## config.mk

```make
export PLATFORM = asap7
export DESIGN_NAME = dual_decode_dispatch
export DESIGN_NICKNAME = d
export VERILOG_FILES = /design/src/rtl/dispatch_pkg.sv /design/src/rtl/instr_decoder.sv /design/src/rtl/dual_decode_dispatch.sv
export SDC_FILE = /design/constraint.sdc
export NUM_CORES = 1
export LEC_CHECK = 0
export ABC_AREA = 0
export BUFFER_PORTS_ARGS = -buffer_cell BUFx2_ASAP7_75t_R
export CORE_MARGIN = 2
export CORE_UTILIZATION = 50
export CORNER = BC
export CTS_CLUSTER_DIAMETER = 20
export DETAILED_ROUTE_END_ITERATION = 10
export PLACE_DENSITY_LB_ADDON = 0.08
export SYNTH_ARGS = -nofsm -noshare
export SYNTH_HDL_FRONTEND = slang
export SYNTH_SLANG_ARGS = --single-unit
```

## constraint.sdc

```tcl
# times in ps, capacitances in fF
create_clock -name clk -period 453 [get_ports clk]
set_input_delay 135.9 -clock clk [delete_from_list [all_inputs] [get_ports clk]]
set_output_delay 135.9 -clock clk [all_outputs]
set_load 1 [all_outputs]
```

## src/rtl/dispatch_pkg.sv

```systemverilog
// Shared types for the dual decode/dispatch stage: uop classes, execution units,
// RV32 opcode constants and the decoded-uop struct carried through the FIFO.
package dispatch_pkg;

  localparam int unsigned UOP_TAG_W = 6;

  typedef enum logic [1:0] {ClsAdd, ClsMul, ClsLoad, ClsStore} uop_class_e;
  typedef enum logic [1:0] {UnitAlu, UnitMulu, UnitMem} unit_e;

  localparam logic [6:0]  OPC_RTYPE = 7'b0110011;
  localparam logic [6:0]  OPC_LOAD  = 7'b0000011;
  localparam logic [6:0]  OPC_STORE = 7'b0100011;
  localparam logic [6:0]  F7_ADD    = 7'b0000000;
  localparam logic [6:0]  F7_MUL    = 7'b0000001;
  localparam logic [31:0] NOP_WORD  = 32'h0000_0013;

  // Decoder output: a uop without its sequence tag.
  typedef struct packed {
    uop_class_e  cls;
    logic [4:0]  rd;
    logic [4:0]  rs1;
    logic [4:0]  rs2;
    logic [11:0] imm;
  } dec_t;

  // Field order matches dec_t so that {dec, tag} packs directly into a uop_t.
  typedef struct packed {
    uop_class_e           cls;
    logic [4:0]           rd;
    logic [4:0]           rs1;
    logic [4:0]           rs2;
    logic [11:0]          imm;
    logic [UOP_TAG_W-1:0] tag;
  } uop_t;

  localparam int unsigned DEC_W = $bits(dec_t);
  localparam int unsigned UOP_W = $bits(uop_t);

  function automatic unit_e unit_of(uop_class_e c);
    unit_e u;
    unique case (c)
      ClsAdd:  u = UnitAlu;
      ClsMul:  u = UnitMulu;
      default: u = UnitMem;
    endcase
    return u;
  endfunction

  function automatic logic unit_ready(unit_e u, logic alu, logic mul, logic mem);
    logic r;
    unique case (u)
      UnitAlu:  r = alu;
      UnitMulu: r = mul;
      default:  r = mem;
    endcase
    return r;
  endfunction

endpackage

```

## src/rtl/instr_decoder.sv

```systemverilog
// Combinational RV32 subset decoder: ADD/MUL/LOAD/STORE are kept, the canonical
// NOP is dropped silently, anything else is dropped and flagged illegal.
module instr_decoder
  import dispatch_pkg::*;
(
  input  logic [31:0]      i_instr,
  output logic             o_keep,
  output logic             o_illegal,
  output logic [DEC_W-1:0] o_dec
);

  dec_t       w_dec;
  logic [6:0] w_opcode;
  logic [6:0] w_funct7;

  assign w_opcode = i_instr[6:0];
  assign w_funct7 = i_instr[31:25];
  assign o_dec    = w_dec;

  always_comb begin
    w_dec     = '0;
    o_keep    = 1'b0;
    o_illegal = 1'b0;
    w_dec.rd  = i_instr[11:7];
    w_dec.rs1 = i_instr[19:15];
    w_dec.rs2 = i_instr[24:20];
    if (i_instr != NOP_WORD) begin
      case (w_opcode)
        OPC_RTYPE: begin
          if (w_funct7 == F7_ADD) begin
            o_keep    = 1'b1;
            w_dec.cls = ClsAdd;
          end else if (w_funct7 == F7_MUL) begin
            o_keep    = 1'b1;
            w_dec.cls = ClsMul;
          end else begin
            o_illegal = 1'b1;
          end
        end
        OPC_LOAD: begin
          o_keep    = 1'b1;
          w_dec.cls = ClsLoad;
          w_dec.imm = i_instr[31:20];
        end
        OPC_STORE: begin
          o_keep    = 1'b1;
          w_dec.cls = ClsStore;
          w_dec.imm = {i_instr[31:25], i_instr[11:7]};
        end
        default: o_illegal = 1'b1;
      endcase
    end
  end

endmodule

```

## src/rtl/dual_decode_dispatch.sv

```systemverilog
// Two-wide decode into an in-order uop FIFO with up-to-two in-order dispatch per cycle.
// Optional DISPATCH_STATS_EN adds saturating dual/single/stall cycle counters.
module dual_decode_dispatch
  import dispatch_pkg::*;
#(
  parameter int unsigned DEPTH = 8,
  parameter int unsigned TAG_W = 6
) (
  input  logic             clk,
  input  logic             reset,
  input  logic [31:0]      instruction_in1,
  input  logic [31:0]      instruction_in2,
  input  logic             valid_in1,
  input  logic             valid_in2,
  input  logic             queue_empty_in,
  output logic             queue_advance,
  input  logic             alu_ready,
  input  logic             mul_ready,
  input  logic             mem_ready,
  output logic             disp_valid0,
  output logic [UOP_W-1:0] disp_uop0,
  output logic             disp_valid1,
  output logic [UOP_W-1:0] disp_uop1,
  output logic             illegal_seen,
  output logic             done
`ifdef DISPATCH_STATS_EN
  ,
  output logic [31:0]      stat_dual,
  output logic [31:0]      stat_single,
  output logic [31:0]      stat_stall
`endif
);

  localparam int unsigned PTR_W = $clog2(DEPTH);
  localparam int unsigned CNT_W = PTR_W + 1;

  uop_t             r_mem [DEPTH];
  logic [PTR_W-1:0] r_head, r_tail;
  logic [CNT_W-1:0] r_count;
  logic [TAG_W-1:0] r_tag;
  logic             r_adv, r_illegal, r_done;

  logic             w_keep1, w_ill1, w_keep2, w_ill2;
  logic [DEC_W-1:0] w_dec1_raw, w_dec2_raw;
  dec_t             w_dec1, w_dec2, w_first_dec;
  logic             w_wr1, w_wr2;
  logic [CNT_W-1:0] w_nwr, w_npop, w_free, w_count_nxt;
  uop_t             w_first, w_second, w_head0, w_head1;
  unit_e            w_u0, w_u1;
  logic             w_empty;

  instr_decoder u_dec1 (
    .i_instr   (instruction_in1),
    .o_keep    (w_keep1),
    .o_illegal (w_ill1),
    .o_dec     (w_dec1_raw)
  );

  instr_decoder u_dec2 (
    .i_instr   (instruction_in2),
    .o_keep    (w_keep2),
    .o_illegal (w_ill2),
    .o_dec     (w_dec2_raw)
  );

  assign w_dec1 = dec_t'(w_dec1_raw);
  assign w_dec2 = dec_t'(w_dec2_raw);

  // Upstream data is only fresh the cycle after an advance request.
  assign w_wr1 = r_adv & valid_in1 & w_keep1;
  assign w_wr2 = r_adv & valid_in2 & w_keep2;
  assign w_nwr = CNT_W'(w_wr1) + CNT_W'(w_wr2);

  assign w_first_dec = w_wr1 ? w_dec1 : w_dec2;
  assign w_first     = {w_first_dec, UOP_TAG_W'(r_tag)};
  assign w_second    = {w_dec2, UOP_TAG_W'(r_tag + TAG_W'(1))};

  assign w_empty = (r_count == '0);
  assign w_free  = CNT_W'(DEPTH) - r_count;
  // Gated by reset so the request is low while the block is held in reset.
  assign queue_advance = reset & ~queue_empty_in & (w_free >= CNT_W'(4));

  assign w_head0 = r_mem[r_head];
  assign w_head1 = r_mem[r_head + PTR_W'(1)];
  assign w_u0    = unit_of(w_head0.cls);
  assign w_u1    = unit_of(w_head1.cls);

  always_comb begin
    disp_valid0 = ~w_empty & unit_ready(w_u0, alu_ready, mul_ready, mem_ready);
    disp_valid1 = disp_valid0 & (r_count >= CNT_W'(2)) & (w_u1 != w_u0) &
                  unit_ready(w_u1, alu_ready, mul_ready, mem_ready);
    disp_uop0   = disp_valid0 ? w_head0 : '0;
    disp_uop1   = disp_valid1 ? w_head1 : '0;
  end

  assign w_npop      = CNT_W'(disp_valid0) + CNT_W'(disp_valid1);
  assign w_count_nxt = r_count + w_nwr - w_npop;

  always_ff @(posedge clk or negedge reset) begin
    if (!reset) begin
      r_head    <= '0;
      r_tail    <= '0;
      r_count   <= '0;
      r_tag     <= '0;
      r_adv     <= 1'b0;
      r_illegal <= 1'b0;
      r_done    <= 1'b0;
    end else begin
      r_adv     <= queue_advance;
      r_head    <= r_head + PTR_W'(w_npop);
      r_tail    <= r_tail + PTR_W'(w_nwr);
      r_count   <= w_count_nxt;
      r_tag     <= r_tag + TAG_W'(w_nwr);
      r_illegal <= r_illegal | (r_adv & ((valid_in1 & w_ill1) | (valid_in2 & w_ill2)));
      r_done    <= r_done | (queue_empty_in & w_empty & ~r_adv);
    end
  end

  always_ff @(posedge clk) begin
    if (w_nwr != '0) r_mem[r_tail] <= w_first;
    if (w_wr1 & w_wr2) r_mem[r_tail + PTR_W'(1)] <= w_second;
  end

  always_ff @(posedge clk) begin
    if (reset) assert (w_count_nxt <= CNT_W'(DEPTH));
  end

  assign illegal_seen = r_illegal;
  assign done         = r_done;

`ifdef DISPATCH_STATS_EN
  logic [31:0] r_stat_dual, r_stat_single, r_stat_stall;

  always_ff @(posedge clk or negedge reset) begin
    if (!reset) begin
      r_stat_dual   <= '0;
      r_stat_single <= '0;
      r_stat_stall  <= '0;
    end else if (disp_valid1) begin
      if (r_stat_dual != '1) r_stat_dual <= r_stat_dual + 32'd1;
    end else if (disp_valid0) begin
      if (r_stat_single != '1) r_stat_single <= r_stat_single + 32'd1;
    end else if (!w_empty) begin
      if (r_stat_stall != '1) r_stat_stall <= r_stat_stall + 32'd1;
    end
  end

  assign stat_dual   = r_stat_dual;
  assign stat_single = r_stat_single;
  assign stat_stall  = r_stat_stall;
`endif

endmodule

```

==> reports/qor.yml <==
yosys:
  synth.top_cell.area_share_pct: 27.0
  synth-seq-cells: 299
  ys_types: 42
  synth_ff_type: "DFFHQNx1"
  ys_top_cells_by_area: "DFFHQNx1 27%, OA211x2 18%, AO21x1 11%"
  async_flop_share_pct: 6.35
  syn_area_um2: 302
  yosys.area.top_type: "DFFHQNx1"
  synthCells: 2627
  synth-warning-count: 1
  seq_area_frac_synth_pct: 29.4
  post_synth.cell_area_avg_um2: 0.115
power_and_ir_drop:
  switching_share_pct: 39.1
  clkPwrFrac_pct: 16.0
  p_sw_w: 0.00207
  power_w: 0.00530
  cellInternalPower_w: 0.00323
  p_seq_share_pct: 20.8
  powerDensity_nw_per_um2: 16200
  max-vdd-ir-drop_v: 0.00843
  p_comb_share_pct: 63.2
  p_leak_nw: 252
worst_setup_path:
  cp_num_buf_inv: 5
  cpMostUsedCell: "BUFx6f"
  crit_chain: "BUFx6f > BUFx6f > BUFx6f > AND3x1 > OR5x1 > OA21x2 > XNOR2x2 > AOI221x1 > OA21x2 > BUFx12f > OA211x2 > BUFx3"
  r2r_slack_ps: 53
  worstSetupEndpointType: "primary output"
  crit_fanout: 25
  reg2reg_depth: 19
  crit_family: "compound AO/OA/AOI/OAI gates"
  r2r-start: "r_head[1]"
  cp_slowest_cell: "DFFASRHQNx1"
  critPathRequiredTime_ps: 317
  r2r-end: "r_count[3]"
  start_kind: "register"
  crit_arrival_ps: 377
  critPathMaxStageDelay_ps: 49
  criticalPathCategory: "register to primary output"
cts:
  insertion_delay_ps: 70
  cts.sinks: 299
  cts_tree: "built"
  cts.htree.levels: 1
  path_clk_slew_ps: 14
  cts_buffers: 18
  clockRootBuffer: "BUFx8"
  cts_hold_buf: 0
  clockBufferDepth: 3
sta:
  finalWorstSetupSlack_ps: -59.5
  slew_headroom_pct: 40.7
  rsz0062_at_grt: "yes"
  skew_ps: 8.67
  fmax_ghz: 1.95
  whs_ps: 36.1
  fin_tns_setup_ps: -2604
  final-setup-viol-count: 70
  period_needed_ps: 512
  max_slew.worst_pin.slew_ps: 190
  fin_crit_sh_pct: 113
  slew_viol_final: 0
  hold_viol: 0
routing:
  via_per_inst: 9.22
  via_count: 26800
  wl_per_cell_um: 3.52
  drc_errors: 0
  drtAntennaViolNets: 0
  first_pass_iters: 4
  wl_mm: 10.2
  drt-initial-drc-count: 816
worst_hold_path:
  hp-class: "register to register"
  worstHoldStart: "r_mem[5][5]"
  hold_path_depth: 1
  worstHoldEndpoint: "r_mem[5][5]"
cells_and_area:
  syn2layout_area_growth_pct: 8.30
  mostFrequentLayoutCell: "OA211x2"
  final_cells: 2902
  most-common-layout-cells: "468 x OA211x2, 381 x AO21x1, 286 x INVx1"
  drive_above_1_share_pct: 40.3
  fin_area_um2: 327
  antenna_cells: 0
  nNetsFinal: 2785
global_route:
  grt_pass1_wl_mm: 14.1
  grt_overflow: 0
  grt_max_degree: 123
  grt_pass1_vias: 22300
  grt_usage_pct: 14.0
floorplanning:
  core.rowCount: 90
  core_area_um2: 596
  dieArea_um2: 816
  initial_core_util_pct: 50.7
  ios: 147
  die_x_um: 28.6
  die_y_um: 28.6
placed_design:
  placed_cell_area_um2: 310
  io_buffers: 146
  dp_hpwl_mm: 6.53
  gp_congestion: 0.620
  dp_cells: 2822
outcome:
  violations: "setup timing"
  status: "finished with violations"
flow_run:
  cap_violations: 0
area by class of cell:
class / count / area, µm²
Fill cell: 3290 / 269
Multi-Input combinational cell: 1771 / 181
Sequential cell: 299 / 88.9
Timing Repair Buffer: 310 / 30.9
Inverter: 291 / 12.9
Clock buffer: 28 / 7.41
Tap cell: 180 / 5.25
Tie cell: 19 / 0.831
Clock inverter: 4 / 0.292
cells in the mapped netlist, types with 34 or more instances:
cell type and count:
OA211x2 468, AO21x1 381, INVx1 290, DFFHQNx1 280
NAND2x1 268, BUFx2 247, OR2x2 142, OR3x1 120
AND2x2 70, AND3x1 54, AOI21x1 39, OAI22x1 36
NOR2x1 34
metrics by stage:
stage	util [%]	worst slack (ps)
2_1_floorplan	-	7.62
3_3_place_gp	52.0	12.2
3_5_place_dp	52.0	12.2
4_1_cts	53.6	-46.5
5_1_grt	54.9	-66.9
6_report	54.9	-59.5
power groups by stage:
| stage | clock network [W] | registers (W) | logic (W) |
|---|---|---|---|
| CTS | 0.000843 | 0.00110 | 0.00290 |
| global placement | 0 | 0.00114 | 0.00278 |
| floorplan | 0 | 0.00111 | 0.00221 |
| finish | 0.000846 | 0.00110 | 0.00335 |
| detailed placement | 0 | 0.00114 | 0.00279 |
| global route | 0.000871 | 0.00110 | 0.00344 |
state kept, by name, indices dropped and copies added (netlist names):
name and count:
done 1, r_tail 3, r_tag 6, r_adv 1
illegal_seen 1, r_count 4, r_head 3, r_mem 280
routing by layer:
layer	track usage (%)	vias to the layer above	wire (µm)
M1	-	9349	-
M2	32.5	14700	3510
M3	28.2	2460	4810
M4	4.79	241	1640
M5	2.09	12	233
M6	0	0	13
M7	0	-	0
timing repair:
| action | CTS | global route |
|---|---|---|
| setup endpoints to repair | 70 | 70 |
| setup buffers | 7 | 32 |
| cloned | 3 | 6 |
| gates resized for setup | 27 | 114 |
| pin swaps | 11 | 67 |
worst max path at each step:
| stage | startpoint | end | cells past startpoint |
|---|---|---|---|
| floorplan | r_head[1] | disp_uop1[10] | 10 |
| global placement | instruction_in2[26] | r_count[3] | 13 |
| CTS | r_head[1] | disp_uop1[21] | 11 |
| global route | r_head[1] | disp_uop1[21] | 12 |
| finish | r_head[1] | disp_uop1[21] | 12 |
| detailed placement | instruction_in2[26] | r_count[3] | 13 |
logic make-up after synthesis:
family | after synthesis | share of synthesized area [%]
AND/OR/NAND/NOR | 727 | 21.4
other | 1 | 0.0145
flip-flops | 299 | 29.4
adder cells (fa/ha/maj) | 6 | 0.333
AO/OA/AOI/OAI | 1007 | 36.2
XOR/XNOR | 31 | 1.65
buffers and inverters | 556 | 11.0
Note: power is estimated with default switching activity, not from simulation.
